$ cat src/rtl/peak_frame_reader.sv
// -----------------------------------------------------------------------------
// peak_frame_reader
//
// Read-side consumer of the spectral peak finder. Each peak frame (PEAKS
// amplitude/frequency pairs plus the frame time counter) is captured whole into
// a small frame FIFO. The HPS then drains it over an Avalon-MM slave, one
// 32-bit word per read of the data address.
//
// Optional feature (compile-time macro): PEAK_READER_TIMESTAMP_EN
//   When defined, a free-running 32-bit CLOCK_50 cycle counter is latched at
//   capture time and stored as word 1 of the frame. The peak words then move to
//   words 2..PEAKS+1. When undefined, there is no cycle counter and a frame is
//   PEAKS+1 words long.
//
// Ports
//   CLOCK_50       in   1              system clock
//   reset          in   1              asynchronous, active-high
//   valid_in       in   1              frame strobe, asynchronous to CLOCK_50
//   amplitudes_in  in   AMPL_W*PEAKS   signed amplitudes, peak k at [k*AMPL_W +: AMPL_W]
//   freqs_in       in   FREQ_W*PEAKS   unsigned frequency indices, same layout
//   counter_in     in   TIME_W         frame time counter
//   chipselect     in   1              Avalon slave select
//   read           in   1              Avalon read strobe
//   write          in   1              Avalon write strobe
//   address        in   2              word address
//   writedata      in   32             write data
//   readdata       out  32             registered read data, read latency 1
//   irq            out  1              high while the FIFO holds at least one frame
//
// Avalon handshake: there is no waitrequest. A read or write is a single-cycle
// strobe qualified by chipselect, and it is always accepted in the cycle it is
// presented. Read data appears on readdata one cycle after the read strobe and
// holds until the next read.
//
// Address map
//   0 R  status: [7:0] frames stored, [8] empty, [9] full, [10] overflow,
//                [15:11] 0, [23:16] drop count, [31:24] word index
//   1 R  data stream: head frame word[index]; the last word pops the frame
//   2 W  [0] flush FIFO, [1] clear overflow and drop count
//   3    reserved: reads return 0, writes ignored
// -----------------------------------------------------------------------------
module peak_frame_reader #(
    parameter int PEAKS  = 6,
    parameter int AMPL_W = 16,
    parameter int FREQ_W = 9,
    parameter int TIME_W = 16,
    parameter int DEPTH  = 8,
    parameter int SETTLE = 2
) (
    input  logic                      CLOCK_50,
    input  logic                      reset,
    input  logic                      valid_in,
    input  logic [AMPL_W*PEAKS-1:0]   amplitudes_in,
    input  logic [FREQ_W*PEAKS-1:0]   freqs_in,
    input  logic [TIME_W-1:0]         counter_in,
    input  logic                      chipselect,
    input  logic                      read,
    input  logic                      write,
    input  logic [1:0]                address,
    input  logic [31:0]               writedata,
    output logic [31:0]               readdata,
    output logic                      irq
);

    // -------------------------------------------------------------------------
    // Frame geometry
    // -------------------------------------------------------------------------
`ifdef PEAK_READER_TIMESTAMP_EN
    localparam int W         = PEAKS + 2;
    localparam int PEAK_BASE = 2;
`else
    localparam int W         = PEAKS + 1;
    localparam int PEAK_BASE = 1;
`endif

    localparam int IDX_W = (W > 1) ? $clog2(W) : 1;
    localparam int PTR_W = (DEPTH > 1) ? $clog2(DEPTH) : 1;
    localparam int CNT_W = $clog2(DEPTH + 1);
    localparam int SET_W = (SETTLE > 1) ? $clog2(SETTLE) : 1;

    localparam logic [IDX_W-1:0] LAST_IDX    = IDX_W'(W - 1);
    localparam logic [CNT_W-1:0] FULL_CNT    = CNT_W'(DEPTH);
    localparam logic [SET_W-1:0] SETTLE_LOAD = SET_W'(SETTLE - 1);

    localparam logic [1:0] ADDR_STATUS = 2'd0;
    localparam logic [1:0] ADDR_DATA   = 2'd1;
    localparam logic [1:0] ADDR_CTRL   = 2'd2;

    // Peak word: frequency zero-extended in the upper half, amplitude
    // sign-extended in the lower half.
    function automatic logic [31:0] peak_word(input logic [FREQ_W-1:0] f,
                                              input logic [AMPL_W-1:0] a);
        return {16'(f), 16'(signed'(a))};
    endfunction

    // -------------------------------------------------------------------------
    // valid_in synchroniser and rising-edge detect.
    // sync3 is the previous synchronised value, used only for edge detection.
    // -------------------------------------------------------------------------
    logic sync1_q, sync2_q, sync3_q;
    logic sync1_d, sync2_d, sync3_d;
    logic valid_rise;

    always_comb begin
        sync1_d    = valid_in;
        sync2_d    = sync1_q;
        sync3_d    = sync2_q;
        valid_rise = sync2_q & ~sync3_q;
    end

    // -------------------------------------------------------------------------
    // Settle countdown. A detected rise arms the counter; the frame is written
    // SETTLE cycles after the rise was detected. Rises seen while armed are
    // ignored so a bouncing strobe cannot push the capture point out.
    // -------------------------------------------------------------------------
    logic             settle_busy_q, settle_busy_d;
    logic [SET_W-1:0] settle_cnt_q,  settle_cnt_d;
    logic             capture_fire;

    always_comb begin
        settle_busy_d = settle_busy_q;
        settle_cnt_d  = settle_cnt_q;
        capture_fire  = 1'b0;
        if (settle_busy_q) begin
            if (settle_cnt_q == '0) begin
                capture_fire  = 1'b1;
                settle_busy_d = 1'b0;
            end else begin
                settle_cnt_d = settle_cnt_q - SET_W'(1);
            end
        end else if (valid_rise) begin
            settle_busy_d = 1'b1;
            settle_cnt_d  = SETTLE_LOAD;
        end
    end

    // -------------------------------------------------------------------------
    // Optional cycle counter
    // -------------------------------------------------------------------------
`ifdef PEAK_READER_TIMESTAMP_EN
    logic [31:0] cycle_cnt_q, cycle_cnt_d;

    always_comb begin
        cycle_cnt_d = cycle_cnt_q + 32'd1;
    end

    always_ff @(posedge CLOCK_50 or posedge reset) begin
        if (reset) begin
            cycle_cnt_q <= '0;
        end else begin
            cycle_cnt_q <= cycle_cnt_d;
        end
    end
`endif

    // -------------------------------------------------------------------------
    // Incoming frame, formatted as the words the HPS will read.
    // -------------------------------------------------------------------------
    logic [31:0] frame_w [W];

    always_comb begin
        for (int i = 0; i < W; i++) begin
            frame_w[i] = '0;
        end
        frame_w[0] = 32'(counter_in);
`ifdef PEAK_READER_TIMESTAMP_EN
        frame_w[1] = cycle_cnt_q;
`endif
        for (int k = 0; k < PEAKS; k++) begin
            frame_w[PEAK_BASE + k] = peak_word(freqs_in[k*FREQ_W +: FREQ_W],
                                               amplitudes_in[k*AMPL_W +: AMPL_W]);
        end
    end

    // -------------------------------------------------------------------------
    // Frame storage. Each slot holds one complete frame; a slot is written only
    // when it is pushed, so a queued frame never follows later input changes.
    // -------------------------------------------------------------------------
    logic [31:0]      mem_q [DEPTH][W];
    logic [PTR_W-1:0] wr_ptr_q, wr_ptr_d;
    logic [PTR_W-1:0] rd_ptr_q, rd_ptr_d;
    logic [CNT_W-1:0] count_q,  count_d;
    logic [IDX_W-1:0] index_q,  index_d;
    logic             overflow_q, overflow_d;
    logic [7:0]       drop_cnt_q, drop_cnt_d;
    logic [31:0]      readdata_q, readdata_d;

    logic        fifo_empty, fifo_full;
    logic        cs_rd, cs_wr, data_rd;
    logic        flush, clear_err;
    logic        last_pop, push_en, drop;
    logic [31:0] head_word;
    logic [31:0] status_word;

    always_comb begin
        fifo_empty = (count_q == '0);
        fifo_full  = (count_q == FULL_CNT);
        cs_rd      = chipselect & read;
        cs_wr      = chipselect & write;
        data_rd    = cs_rd && (address == ADDR_DATA);
        flush      = cs_wr && (address == ADDR_CTRL) && writedata[0];
        clear_err  = cs_wr && (address == ADDR_CTRL) && writedata[1];
        last_pop   = data_rd && !fifo_empty && (index_q == LAST_IDX);
        head_word  = mem_q[rd_ptr_q][index_q];

        status_word = {8'(index_q), drop_cnt_q, 5'b0, overflow_q,
                       fifo_full, fifo_empty, 8'(count_q)};
    end

    always_comb begin
        wr_ptr_d   = wr_ptr_q;
        rd_ptr_d   = rd_ptr_q;
        count_d    = count_q;
        index_d    = index_q;
        overflow_d = overflow_q;
        drop_cnt_d = drop_cnt_q;
        push_en    = 1'b0;
        drop       = 1'b0;

        if (flush) begin
            // Flush takes priority over everything, including a frame that
            // completes its settle window in the same cycle: that frame is
            // simply discarded and is not a drop.
            wr_ptr_d = '0;
            rd_ptr_d = '0;
            count_d  = '0;
            index_d  = '0;
        end else begin
            if (data_rd && !fifo_empty) begin
                index_d = (index_q == LAST_IDX) ? '0 : index_q + IDX_W'(1);
            end
            if (last_pop) begin
                rd_ptr_d = rd_ptr_q + PTR_W'(1);
            end
            // A pop in the same cycle frees a slot, so a full FIFO can still
            // accept the frame.
            push_en = capture_fire && (!fifo_full || last_pop);
            drop    = capture_fire && fifo_full && !last_pop;
            if (push_en) begin
                wr_ptr_d = wr_ptr_q + PTR_W'(1);
            end
            case ({push_en, last_pop})
                2'b10:   count_d = count_q + CNT_W'(1);
                2'b01:   count_d = count_q - CNT_W'(1);
                default: count_d = count_q;
            endcase
        end

        // Clear is applied first so a drop in the same cycle is still recorded.
        if (clear_err) begin
            overflow_d = 1'b0;
            drop_cnt_d = '0;
        end
        if (drop) begin
            overflow_d = 1'b1;
            if (drop_cnt_d != 8'hFF) begin
                drop_cnt_d = drop_cnt_d + 8'd1;
            end
        end
    end

    always_comb begin
        readdata_d = readdata_q;
        if (cs_rd) begin
            case (address)
                ADDR_STATUS: readdata_d = status_word;
                ADDR_DATA:   readdata_d = fifo_empty ? 32'd0 : head_word;
                default:     readdata_d = 32'd0;
            endcase
        end
    end

    // -------------------------------------------------------------------------
    // Registers
    // -------------------------------------------------------------------------
    always_ff @(posedge CLOCK_50 or posedge reset) begin
        if (reset) begin
            sync1_q       <= 1'b0;
            sync2_q       <= 1'b0;
            sync3_q       <= 1'b0;
            settle_busy_q <= 1'b0;
            settle_cnt_q  <= '0;
            wr_ptr_q      <= '0;
            rd_ptr_q      <= '0;
            count_q       <= '0;
            index_q       <= '0;
            overflow_q    <= 1'b0;
            drop_cnt_q    <= '0;
            readdata_q    <= '0;
        end else begin
            sync1_q       <= sync1_d;
            sync2_q       <= sync2_d;
            sync3_q       <= sync3_d;
            settle_busy_q <= settle_busy_d;
            settle_cnt_q  <= settle_cnt_d;
            wr_ptr_q      <= wr_ptr_d;
            rd_ptr_q      <= rd_ptr_d;
            count_q       <= count_d;
            index_q       <= index_d;
            overflow_q    <= overflow_d;
            drop_cnt_q    <= drop_cnt_d;
            readdata_q    <= readdata_d;
        end
    end

    // Frame payload needs no reset: the occupancy count says which slots hold
    // valid frames.
    always_ff @(posedge CLOCK_50) begin
        if (push_en) begin
            for (int i = 0; i < W; i++) begin
                mem_q[wr_ptr_q][i] <= frame_w[i];
            end
        end
    end

    // -------------------------------------------------------------------------
    // Outputs
    // -------------------------------------------------------------------------
    assign readdata = readdata_q;
    assign irq      = ~fifo_empty;

    // Only the two control bits of writedata carry meaning.
    logic unused_wdata;
    assign unused_wdata = ^writedata[31:2];

endmodule

$ cat config.mk
export PLATFORM = ihp-sg13g2
export DESIGN_NAME = peak_frame_reader
export DESIGN_NICKNAME = d
export VERILOG_FILES = /design/src/rtl/peak_frame_reader.sv
export SDC_FILE = /design/constraint.sdc
export NUM_CORES = 1
export LEC_CHECK = 0
export ABC_CLOCK_PERIOD_IN_PS = 2100
export BUFFER_PORTS_ARGS = -buffer_cell sg13g2_buf_2
export CORE_MARGIN = 25
export CORE_UTILIZATION = 45
export CTS_BUF_LIST = sg13g2_buf_4 sg13g2_buf_8
export DETAILED_ROUTE_END_ITERATION = 16
export PLACE_DENSITY = 0.6
export SYNTH_ARGS = -nofsm -noshare
export SYNTH_HDL_FRONTEND = slang
export SYNTH_SLANG_ARGS = --single-unit
$ cat constraint.sdc
create_clock -name CLOCK_50 -period 2.1 [get_ports CLOCK_50]
set_input_delay 0.525 -clock CLOCK_50 [delete_from_list [all_inputs] [get_ports CLOCK_50]]
set_output_delay 0.525 -clock CLOCK_50 [all_outputs]
set_load 0.1 [all_outputs]
==> metrics.md, run 1 <==
| Metric | Value |
|---|---|
| Outcome | `complete, but fails checks` |
| Violated checks | `fanout limit` |
| Seq pwr share | `62.1%` |
| Post-Route WL | `253.5 mm` |
| Finished Layout Cells | `6,279` |
| Most common cell after layout, fill and taps aside | `mux2_1` |
| Max-slew violation count | `0` |
| Data arrival time of the worst path | `2.39 ns` |
| First-pass iteration count of the detailed router | `5` |
| # hold bufs at CTS | `0` |
| Initial antenna violation count | `9` |
| Yosys warns | `1` |
| Prevailing post-synth register cell | `dfrbpq_1` |
| Leakage | `8544 nW` |
| Synth Register Bits | `1,382` |
| HP Class | `input pin to register` |
| Effective utilization at floorplan | `45.52%` |
| Fillers | `13,150` |
| DR WL Metal4 | `3.469 mm` |
| Post-route ant nets | `0` |
| Most used cells in the layout excluding fill and tap cells | `1,420 x mux2_1, 1,378 x dfrbpq_1, 1,328 x tiehi` |
| Pwr per Cell Area | `671.4 mW/mm^2` |
| 1st-iter DRT viols | `1,692` |
| Vias in the first global route | `42,410` |
| Max-fanout violation count | `1` |
| First-pass GRT wire length | `360.5 mm` |
| Hold path start | `valid_in` |
| Crit Path Max Fanout | `8` |
| Largest net degree at the start of global routing | `17` |
| Grt ovf | `0` |
| Clock tree sinks | `1,382` |
| RSZ-0062 raised after global routing | `yes` |
| Tcrit/Tclk final | `95.54%` |
| Slew at the pin closest to its max-slew limit | `0.6069 ns` |
| Slew Limit Headroom | `75.79%` |
| Required time of the critical path | `2.48 ns` |
| Pint | `0.07341 W` |
| Sequential fraction of the synthesis area | `57.49%` |
| Num CTS Buffers | `223` |
| Final hold violation count | `0` |
| Placed Cells | `6,034` |
| HPWL after detailed placement | `196.2 mm` |
| Final core utilization | `53.59%` |
| Max frequency | `498.4 MHz` |
| CP max stage delay | `0.33 ns` |
| Die span in y | `561.6 um` |
| Die area | `0.3154 mm^2` |
| Layout cell share with drive strength beyond 1 | `14.18%` |
| Vias | `37,980` |
| CTS tree | `built` |
| Multi-input gate area | `0.04360 mm^2` |
| Max Cap Viol | `0` |
| CTS max path bufs | `4` |
| Synth Instances | `4,363` |
| Crit. Startpoint | `rd_ptr_q[0]` |
| Kind of critical path | `register to register` |
| DRC viols | `0` |
| Nets | `6,469` |
| Fin Clk Skew | `0.02317 ns` |
| Clock Latency Late Sink | `0.51 ns` |
| Root buffer cell | `buf_8` |
| Tap cells | `0` |
| Port Buffer Count | `203` |
| Setup violations, final | `0` |
| CP cell instances | `buf_8, buf_2, mux4_1, mux2_1, a221oi_1, buf_1, nor2b_1, o21ai_1` |
| RR Startpoint | `rd_ptr_q[0]` |
| Num rows | `134` |
| Top Family by Delay on Critical Path | `buffers and inverters` |
| Clock Power Share | `16.4%` |
| Peak VDD IR | `11.91 mV` |
| Synthesized cell area | `0.1178 mm^2` |
| Routed WL per cell | `40.37 um` |
| Area grow syn2layout | `17.73%` |
| Die Wd | `561.6 um` |
| Boundary Pins | `239` |
| Combinational power share | `21.6%` |
| Routability-driven placement congestion ratio | `0.4799` |
| Crit start category | `register` |
| Fin crit period | `2.006 ns` |
| Vias per inst | `6.048` |
| Sw Ratio | `21.13%` |
| Worst path bufs/invs | `3` |
| Crit. End Element | `register` |
| Tot GR Track Use | `10.24%` |
| Cell variety after synth | `36` |
| Htree depth | `5` |
| Sw power | `0.01967 W` |
| Average cell area after synthesis | `26.99 um^2` |
| WL Metal3 | `124.4 mm` |
| Core ar. | `0.2587 mm^2` |
| Slowest CP cell | `a221oi_1` |
| Metal2 WL | `125.6 mm` |
| Register area | `0.06771 mm^2` |
| Clk pin slew, worst setup/hold paths | `0.04 ns` |
-- power groups by stage --
stage          clock network [W]  registers [W]  logic (W)
5_1_grt                   0.0163         0.0588     0.0217
4_1_cts                   0.0154         0.0578     0.0202
3_5_place_dp                   0         0.0582     0.0200
3_3_place_gp                   0         0.0579     0.0198
2_1_floorplan                  0         0.0567     0.0140
6_report                  0.0152         0.0578     0.0201
-- synth_stat cells (64+ instances only) --
library cell,n,area share [%]
buf_2,87,0.67
nand2_1,79,0.49
dfrbpq_1,1382,57
buf_8,113,2.3
buf_1,241,1.5
nor2_1,74,0.46
o21ai_1,135,1.0
a22oi_1,75,0.69
mux4_1,274,8.9
buf_4,64,0.79
mux2_1,1420,22
nand2b_1,92,0.71
-- final timing paths --
path,to,slack (ns),cells after the start
setup / recovery,readdata[15],0.09,8
hold / removal,sync1_q,0.14,1
max in group asynchronous,count_q[1],1.16,3
min in group asynchronous,readdata[20],0.67,2
setup reg to reg,readdata[15],0.09,8
hold reg to reg,sync2_q,0.20,0
-- worst reg2reg max path: stages (launching register included) --
cell	delay, ns
dfrbpq_2	0.23
buf_8	0.12
buf_2	0.21
mux4_1	0.29
mux2_1	0.18
a221oi_1	0.33
buf_1	0.21
nor2b_1	0.20
o21ai_1	0.11
-- state kept, by name (all words and copies together) (netlist names) --
name and flops:
settle_cnt_q 1, overflow_q 1, wr_ptr_q 3, drop_cnt_q 8, mem_q 1328, index_q 3
sync1_q 1, settle_busy_q 1, rd_ptr_q 3, sync3_q 1, readdata 27, count_q 4
sync2_q 1
-- logic make-up after synthesis --
| kind of cell | Yosys count | synth area share (%) |
|---|---|---|
| compound gates | 324 | 2.860 |
| xor+xnor | 16 | 0.1972 |
| other cells | 2 | 0.01233 |
| buf+inv | 527 | 5.513 |
| flops | 1382 | 57.49 |
| mux | 1694 | 30.74 |
| simple gates | 418 | 3.183 |
-- metrics by stage --
step	setup TNS [ns]	worst slack (ns)	total power, W	area (um^2)	hold WS (ns)
after CTS	0	0.009510	0.09341	138500	0.03986
after detailed placement	-146.14	-0.3042	0.07821	132900	0.1863
after global placement	-147.37	-0.3246	0.07769	132900	0.1919
final	0	0.09363	0.09309	138600	0.1363
after floorplan	0	0.1251	0.07068	127400	0.1836
after global routing	-0.003477	-0.003477	0.09681	138600	0.01146
-- layout make-up --
| class | count | area share, % |
|---|---|---|
| tie | 1333 | 6.978 |
| sequential | 1382 | 48.84 |
| multi-input combinational | 2452 | 31.45 |
| clock buffer | 237 | 4.032 |
| antenna | 1 | 0.003926 |
| inverter | 16 | 0.06282 |
| clock inverter | 3 | 0.02094 |
| timing repair buffer | 855 | 8.618 |
-- repair_timing --
action,in CTS,in global routing
cloned,0,0
setup buffers,0,4
endpoints found under the setup margin,11,125
pin swaps,2,2
gates resized for setup,7,12
endpoints found under the hold margin,0,0
-- layer usage --
layer / global-route usage [%] / share of wire, % / vias up
Metal4: 0.1782 / 1.4 / 14
Metal3: 18.47 / 49 / 427
Metal1: - / - / 19820
Metal2: 22.64 / 50 / 17720
Metal5: 0 / 0.034 / -
No activity file was read; power rests on OpenSTA's default activity.
==> run 2: changes to the inputs <==
- CORE_MARGIN: 25 -> 20
==> metrics.md, run 2 (synthesis gave the netlist of run 1 again) <==
| Metric | Value |
|---|---|
| Number of flip-flops in the largest register | `1,328 (unchanged)` |
| Fin Clk Skew | `0.01998 ns (was 0.02317 ns)` |
| Slew at the pin closest to its max-slew limit | `0.4871 ns (was 0.6069 ns)` |
| Leakage | `8582 nW (was 8544 nW)` |
| CTS tree | `built (unchanged)` |
| First-pass GRT wire length | `360.7 mm (was 360.5 mm)` |
| Worst path bufs/invs | `4 (was 3)` |
| Slew Limit Headroom | `80.57% (was 75.79%)` |
| HPWL after detailed placement | `195.3 mm (was 196.2 mm)` |
| Fillers | `13,150 (about the same)` |
| Vias | `38,090 (was 37,980)` |
| CP dominant cell by count | `buf_4` |
| Pwr per Cell Area | `672.4 mW/mm^2 (was 671.4 mW/mm^2)` |
| Violated checks | `fanout limit (unchanged)` |
| Tot GR Track Use | `10.58% (was 10.24%)` |
| HP Class | `input pin to register (unchanged)` |
| Max-slew violation count | `0 (unchanged)` |
| Die area | `0.3042 mm^2 (was 0.3154 mm^2)` |
| Clock Power Share | `16.3% (was 16.4%)` |
| Peak VDD IR | `12.86 mV (was 11.91 mV)` |
| Required time of the critical path | `2.47 ns (was 2.48 ns)` |
| Post-Route WL | `253.1 mm (was 253.5 mm)` |
| Sw Ratio | `21.20% (was 21.13%)` |
| Num CTS Buffers | `222 (was 223)` |
| Layout cell share with drive strength beyond 1 | `13.90% (was 14.18%)` |
| DRC viols | `0 (unchanged)` |
| Routability-driven placement congestion ratio | `0.4784 (was 0.4799)` |
| Crit Path Max Fanout | `8 (unchanged)` |
| Crit. End Element | `register (unchanged)` |
| Effective utilization at floorplan | `45.48% (was 45.52%)` |
| Fin crit period | `1.977 ns (was 2.006 ns)` |
| Vias in the first global route | `42,330 (was 42,410)` |
| Seq pwr share | `62.1% (about the same)` |
| Tcrit/Tclk final | `94.12% (was 95.54%)` |
| Boundary Pins | `239 (unchanged)` |
| Top Family by Delay on Critical Path | `buffers and inverters (unchanged)` |
| Post-route ant nets | `0 (unchanged)` |
| RSZ-0062 raised after global routing | `yes (unchanged)` |
| Root buffer cell | `buf_8 (unchanged)` |
| Largest net degree at the start of global routing | `17 (unchanged)` |
| Area grow syn2layout | `17.44% (was 17.73%)` |
| Htree depth | `5 (unchanged)` |
| Setup violations, final | `0 (unchanged)` |
| 1st-iter DRT viols | `1,589 (was 1,692)` |
| Routed WL per cell | `40.28 um (was 40.37 um)` |
| Clk pin slew, worst setup/hold paths | `0.04 ns (about the same)` |
| Max frequency | `505.9 MHz (was 498.4 MHz)` |
| Final hold violation count | `0 (unchanged)` |
| Data arrival time of the worst path | `2.35 ns (was 2.39 ns)` |
| CTS max path bufs | `4 (unchanged)` |
| Kind of critical path | `register to register (unchanged)` |
| First-pass iteration count of the detailed router | `5 (unchanged)` |
| Num rows | `134 (unchanged)` |
| Sw power | `0.01971 W (was 0.01967 W)` |
| Setup ws final | `0.1234 ns (was 0.09363 ns)` |
| Nets | `6,475 (was 6,469)` |
| Fin area | `0.1383 mm^2 (was 0.1386 mm^2)` |
| Clock tree sinks | `1,382 (unchanged)` |
| Most used cells in the layout excluding fill and tap cells | `1,420 x mux2_1, 1,380 x dfrbpq_1, 1,328 x tiehi (was 1,420 x mux2_1, 1,378 x dfrbpq_1, 1,328 x tiehi)` |
| Post-placement cell area | `0.1326 mm^2 (was 0.1329 mm^2)` |
| Max Cap Viol | `0 (unchanged)` |
| Vias per inst | `6.064 (was 6.048)` |
| Core ar. | `0.2589 mm^2 (was 0.2587 mm^2)` |
| Largest register by flop count | `mem_q (unchanged)` |
| Grt ovf | `0 (unchanged)` |
| Port Buffer Count | `203 (unchanged)` |
| CP max stage delay | `0.27 ns (was 0.33 ns)` |
| Most common cell after layout, fill and taps aside | `mux2_1 (unchanged)` |
| Slowest CP cell | `mux4_1 (was a221oi_1)` |
| Tap cells | `0 (unchanged)` |
| Die Wd | `551.6 um (was 561.6 um)` |
| Die span in y | `551.6 um (was 561.6 um)` |
| # diodes | `0 (was 1)` |
| Outcome | `complete, but fails checks (unchanged)` |
| Pint | `0.07327 W (was 0.07341 W)` |
| Max-fanout violation count | `1 (unchanged)` |
| Crit start category | `register (unchanged)` |
| Initial antenna violation count | `6 (was 9)` |
| Combinational power share | `21.6% (about the same)` |
| Clock Latency Late Sink | `0.51 ns (about the same)` |
| Place WS | `-0.5843 ns (was -0.3042 ns)` |
| CP cell instances | `buf_8, buf_4, buf_4, mux4_1, mux2_1, a22oi_1, buf_2, nand4_1, a21oi_2, a221oi_1 (was buf_8, buf_2, mux4_1, mux2_1, a221oi_1, buf_1, nor2b_1, o21ai_1)` |
## run 2: cell type report
class                           instances  area, um^2  area share, %
Clock buffer                          235        5543          4.008
Clock inverter                          2       10.89       0.007871
Inverter                               16       87.09        0.06297
Multi-Input combinational cell       2452       43590          31.52
Sequential cell                      1382       67710          48.95
Tie cell                             1333        9674          6.995
Timing Repair Buffer                  862       11690          8.455
## run 2: path summary, 6_finish.rpt
| check | startpoint | endpoint | slack [ns] | cells after the start |
|---|---|---|---|---|
| max | rd_ptr_q[0] | readdata[5] | 0.12 | 10 |
| max in group asynchronous | reset | sync3_q | 1.27 | 4 |
| min | valid_in | sync1_q | 0.15 | 1 |
| min reg2reg | sync1_q | sync2_q | 0.20 | 0 |
| max reg2reg | rd_ptr_q[0] | readdata[5] | 0.12 | 10 |
| min in group asynchronous | reset | readdata[13] | 0.43 | 2 |
## run 2: repair_timing
| action | in CTS | in global routing |
|---|---|---|
| pin swaps | 2 | 6 |
| hold buffers | 0 | 0 |
| setup buffers | 3 | 4 |
| resized for setup | 8 | 18 |
| endpoints found under the setup margin | 56 | 104 |
## run 2: power groups by stage
stage	clock [W]	sequential [W]	combinational [W]
floorplan	0	0.0567	0.0140
global placement	0	0.0579	0.0197
detailed placement	0	0.0582	0.0199
CTS	0.0153	0.0579	0.0201
global route	0.0162	0.0588	0.0217
finish	0.0151	0.0578	0.0201
## run 2: metal layers
layer / vias up / GRT usage [%] / wire length [um]
Metal1: 19850 / - / -
Metal2: 17670 / 23.51 / 123900
Metal3: 547 / 18.93 / 123500
Metal4: 20 / 0.2467 / 5427
Metal5: - / 0 / 158
## run 2: stage by stage
step	total power [W]	setup TNS [ns]	utilization [%]	hold slack, ns	instances
2_1_floorplan	0.07068	0	-	0.1836	5694
3_3_place_gp	0.07760	-78.18	51.19	0.1944	6036
3_5_place_dp	0.07812	-118.66	51.19	0.1898	6038
4_1_cts	0.09322	0	53.36	0.04884	6278
5_1_grt	0.09667	-0.02410	53.41	0.02055	6282
6_report	0.09299	0	53.41	0.1507	6282
==> run 3: changes to the inputs <==
- CELL_PAD_IN_SITES_DETAIL_PLACEMENT: not set -> 1
- CELL_PAD_IN_SITES_GLOBAL_PLACEMENT: not set -> 1
- CORE_UTILIZATION: 45 -> 54
- PLACE_DENSITY: 0.6 -> 0.8
==> metrics.md, run 3 (synthesis gave the netlist of run 1 again) <==
| Metric | Value |
|---|---|
| Outcome | `complete, but fails checks (unchanged)` |
| Violated checks | `fanout limit (unchanged)` |
| Tot GR Track Use | `12.74% (was 10.58%)` |
| Num CTS Buffers | `222 (unchanged)` |
| Final hold violation count | `0 (unchanged)` |
| RSZ-0062 raised after global routing | `no (was yes)` |
| Max-slew violation count | `0 (unchanged)` |
| Post-CTS Setup Inserts | `0 (was 3)` |
| HP Class | `input pin to register (unchanged)` |
| Initial antenna violation count | `5 (was 6)` |
| Worst path depth | `9 (was 10)` |
| Leakage | `5303 nW (was 8582 nW)` |
| Total power | `0.09348 W (was 0.09299 W)` |
| Fin Clk Skew | `0.02159 ns (was 0.01998 ns)` |
| Post-Route WL | `260.2 mm (was 253.1 mm)` |
| Clk pin slew, worst setup/hold paths | `0.03 ns (was 0.04 ns)` |
| Root buffer cell | `buf_8 (unchanged)` |
| Die span in y | `507.0 um (was 551.6 um)` |
| Post-placement cell area | `0.1329 mm^2 (was 0.1326 mm^2)` |
| Tcrit/Tclk final | `94.96% (was 94.12%)` |
| Placed Cells | `6,063 (was 6,038)` |
| Crit Path Max Fanout | `8 (unchanged)` |
| Peak VDD IR | `13.38 mV (was 12.86 mV)` |
| # hold bufs at CTS | `0 (unchanged)` |
| Vias | `38,830 (was 38,090)` |
| Layout cell share with drive strength beyond 1 | `14.10% (was 13.90%)` |
| Worst path bufs/invs | `5 (was 4)` |
| CP max stage delay | `0.28 ns (was 0.27 ns)` |
| Core ar. | `0.2152 mm^2 (was 0.2589 mm^2)` |
| Metal2 WL | `133.0 mm (was 123.9 mm)` |
| First-pass iteration count of the detailed router | `4 (was 5)` |
| Finished Layout Cells | `6,300 (was 6,282)` |
| Area grow syn2layout | `17.59% (was 17.44%)` |
| Die area | `0.2570 mm^2 (was 0.3042 mm^2)` |
| Required time of the critical path | `2.48 ns (was 2.47 ns)` |
| WL Metal3 | `121.8 mm (was 123.5 mm)` |
| Post-route ant nets | `0 (unchanged)` |
| Largest register by flop count | `mem_q (unchanged)` |
| Crit. End Element | `register (unchanged)` |
| Final hold slack | `0.1554 ns (was 0.1507 ns)` |
| Setup TNS | `0 ns (unchanged)` |
| # diodes | `0 (unchanged)` |
| Boundary Pins | `239 (unchanged)` |
| Grt ovf | `0 (unchanged)` |
| CP dominant cell by count | `buf_2 (was buf_4)` |
| Top Family by Delay on Critical Path | `buffers and inverters (unchanged)` |
| DR WL Metal4 | `5.125 mm (was 5.427 mm)` |
| Nets | `6,493 (was 6,475)` |
| First-pass GRT wire length | `372.5 mm (was 360.7 mm)` |
| 1st-iter DRT viols | `1,872 (was 1,589)` |
| Clock tree sinks | `1,382 (unchanged)` |
| Data arrival time of the worst path | `2.37 ns (was 2.35 ns)` |
| Fin crit period | `1.994 ns (was 1.977 ns)` |
| Most used cells in the layout excluding fill and tap cells | `1,420 x mux2_1, 1,379 x dfrbpq_1, 1,328 x tiehi (was 1,420 x mux2_1, 1,380 x dfrbpq_1, 1,328 x tiehi)` |
| Effective utilization at floorplan | `54.73% (was 45.48%)` |
| R2R cell count | `9 (was 10)` |
| Largest net degree at the start of global routing | `17 (unchanged)` |
| Routed WL per cell | `41.31 um (was 40.28 um)` |
| Slew Limit Headroom | `80.46% (was 80.57%)` |
| CTS tree | `built (unchanged)` |
| Slew at the pin closest to its max-slew limit | `0.4900 ns (was 0.4871 ns)` |
| Pwr per Cell Area | `675.0 mW/mm^2 (was 672.4 mW/mm^2)` |
| Most common cell after layout, fill and taps aside | `mux2_1 (unchanged)` |
| Crit start category | `register (unchanged)` |
| Fillers | `11,510 (was 13,150)` |
| Vias per inst | `6.163 (was 6.064)` |
| CTS max path bufs | `4 (unchanged)` |
| Die Wd | `507.0 um (was 551.6 um)` |
| Vias in the first global route | `43,320 (was 42,330)` |
| CP cell instances | `buf_8, buf_2, buf_2, buf_2, mux4_1, a22oi_1, nand4_1, buf_1, a21o_1 (was buf_8, buf_4, buf_4, mux4_1, mux2_1, a22oi_1, buf_2, nand4_1, a21oi_2, a221oi_1)` |
| DRC viols | `0 (unchanged)` |
| Num rows | `122 (was 134)` |
| Tap cells | `0 (unchanged)` |
| Routability-driven placement congestion ratio | `0.5047 (was 0.4784)` |
| Port Buffer Count | `203 (unchanged)` |
| HPWL after detailed placement | `202.2 mm (was 195.3 mm)` |
| Max-fanout violation count | `1 (unchanged)` |
| Max Cap Viol | `0 (unchanged)` |
| Worst hold stages | `1 (unchanged)` |
| Slowest CP cell | `mux4_1 (unchanged)` |
| Fin area | `0.1385 mm^2 (was 0.1383 mm^2)` |
| Clock Latency Late Sink | `0.49 ns (was 0.51 ns)` |
| Setup violations, final | `0 (unchanged)` |
| Max frequency | `501.5 MHz (was 505.9 MHz)` |
| Htree depth | `5 (unchanged)` |
| Kind of critical path | `register to register (unchanged)` |
| Number of flip-flops in the largest register | `1,328 (unchanged)` |
[run 3: cell types whose count changed in the layout (fill, tap and decap cells not counted), sizes merged]
cell,delta
buf,+18
[run 3: stage by stage]
stage,setup WS [ns],utilization [%]
after floorplan,0.1251,-
after global placement,-0.09999,61.76
after detailed placement,-0.1340,61.76
after CTS,0.02069,64.35
after global routing,0.001182,64.36
final,0.1059,64.36
[run 3: cell type report]
| class | instances | area [um^2] | area share (%) |
|---|---|---|---|
| flip-flops and latches | 1382 | 67710 | 48.89 |
| multi-input cells | 2452 | 43580 | 31.47 |
| repair buffers | 880 | 11880 | 8.577 |
| tie cells | 1333 | 9674 | 6.986 |
| clock buffers | 235 | 5543 | 4.003 |
| inverters | 16 | 87.09 | 0.06289 |
| clock inverters | 2 | 10.89 | 0.007861 |
[run 3: power breakdown]
group / switching [W] / internal (W)
Combinational: 0.00848 / 0.0119
Sequential: 0.00490 / 0.0532
Clock: 0.00675 / 0.00825
Total: 0.0201 / 0.0733
[run 3: per-layer routing]
layer | track usage (%) | vias up | share of wire (%)
Metal1 | - | 19850 | -
Metal4 | 0.2160 | 19 | 2.0
Metal5 | 0.01831 | - | 0.091
Metal2 | 29.59 | 18430 | 51
Metal3 | 21.81 | 529 | 47
[run 3: path summary, 6_finish.rpt]
path / slack, ns / end / from
worst max-delay path: 0.11 / readdata[12] / rd_ptr_q[0]
worst min-delay path: 0.16 / sync1_q / valid_in
worst max register to register: 0.11 / readdata[12] / rd_ptr_q[0]
worst min register to register: 0.20 / sync2_q / sync1_q
max in group asynchronous: 1.11 / wr_ptr_q[2] / reset
min in group asynchronous: 0.48 / readdata[24] / reset
[run 3: repair_timing]
action | in CTS | in global routing
cloned | 0 | 0
resized for setup | 3 | 7
setup endpoints to repair | 3 | 8
pin swaps | 0 | 3
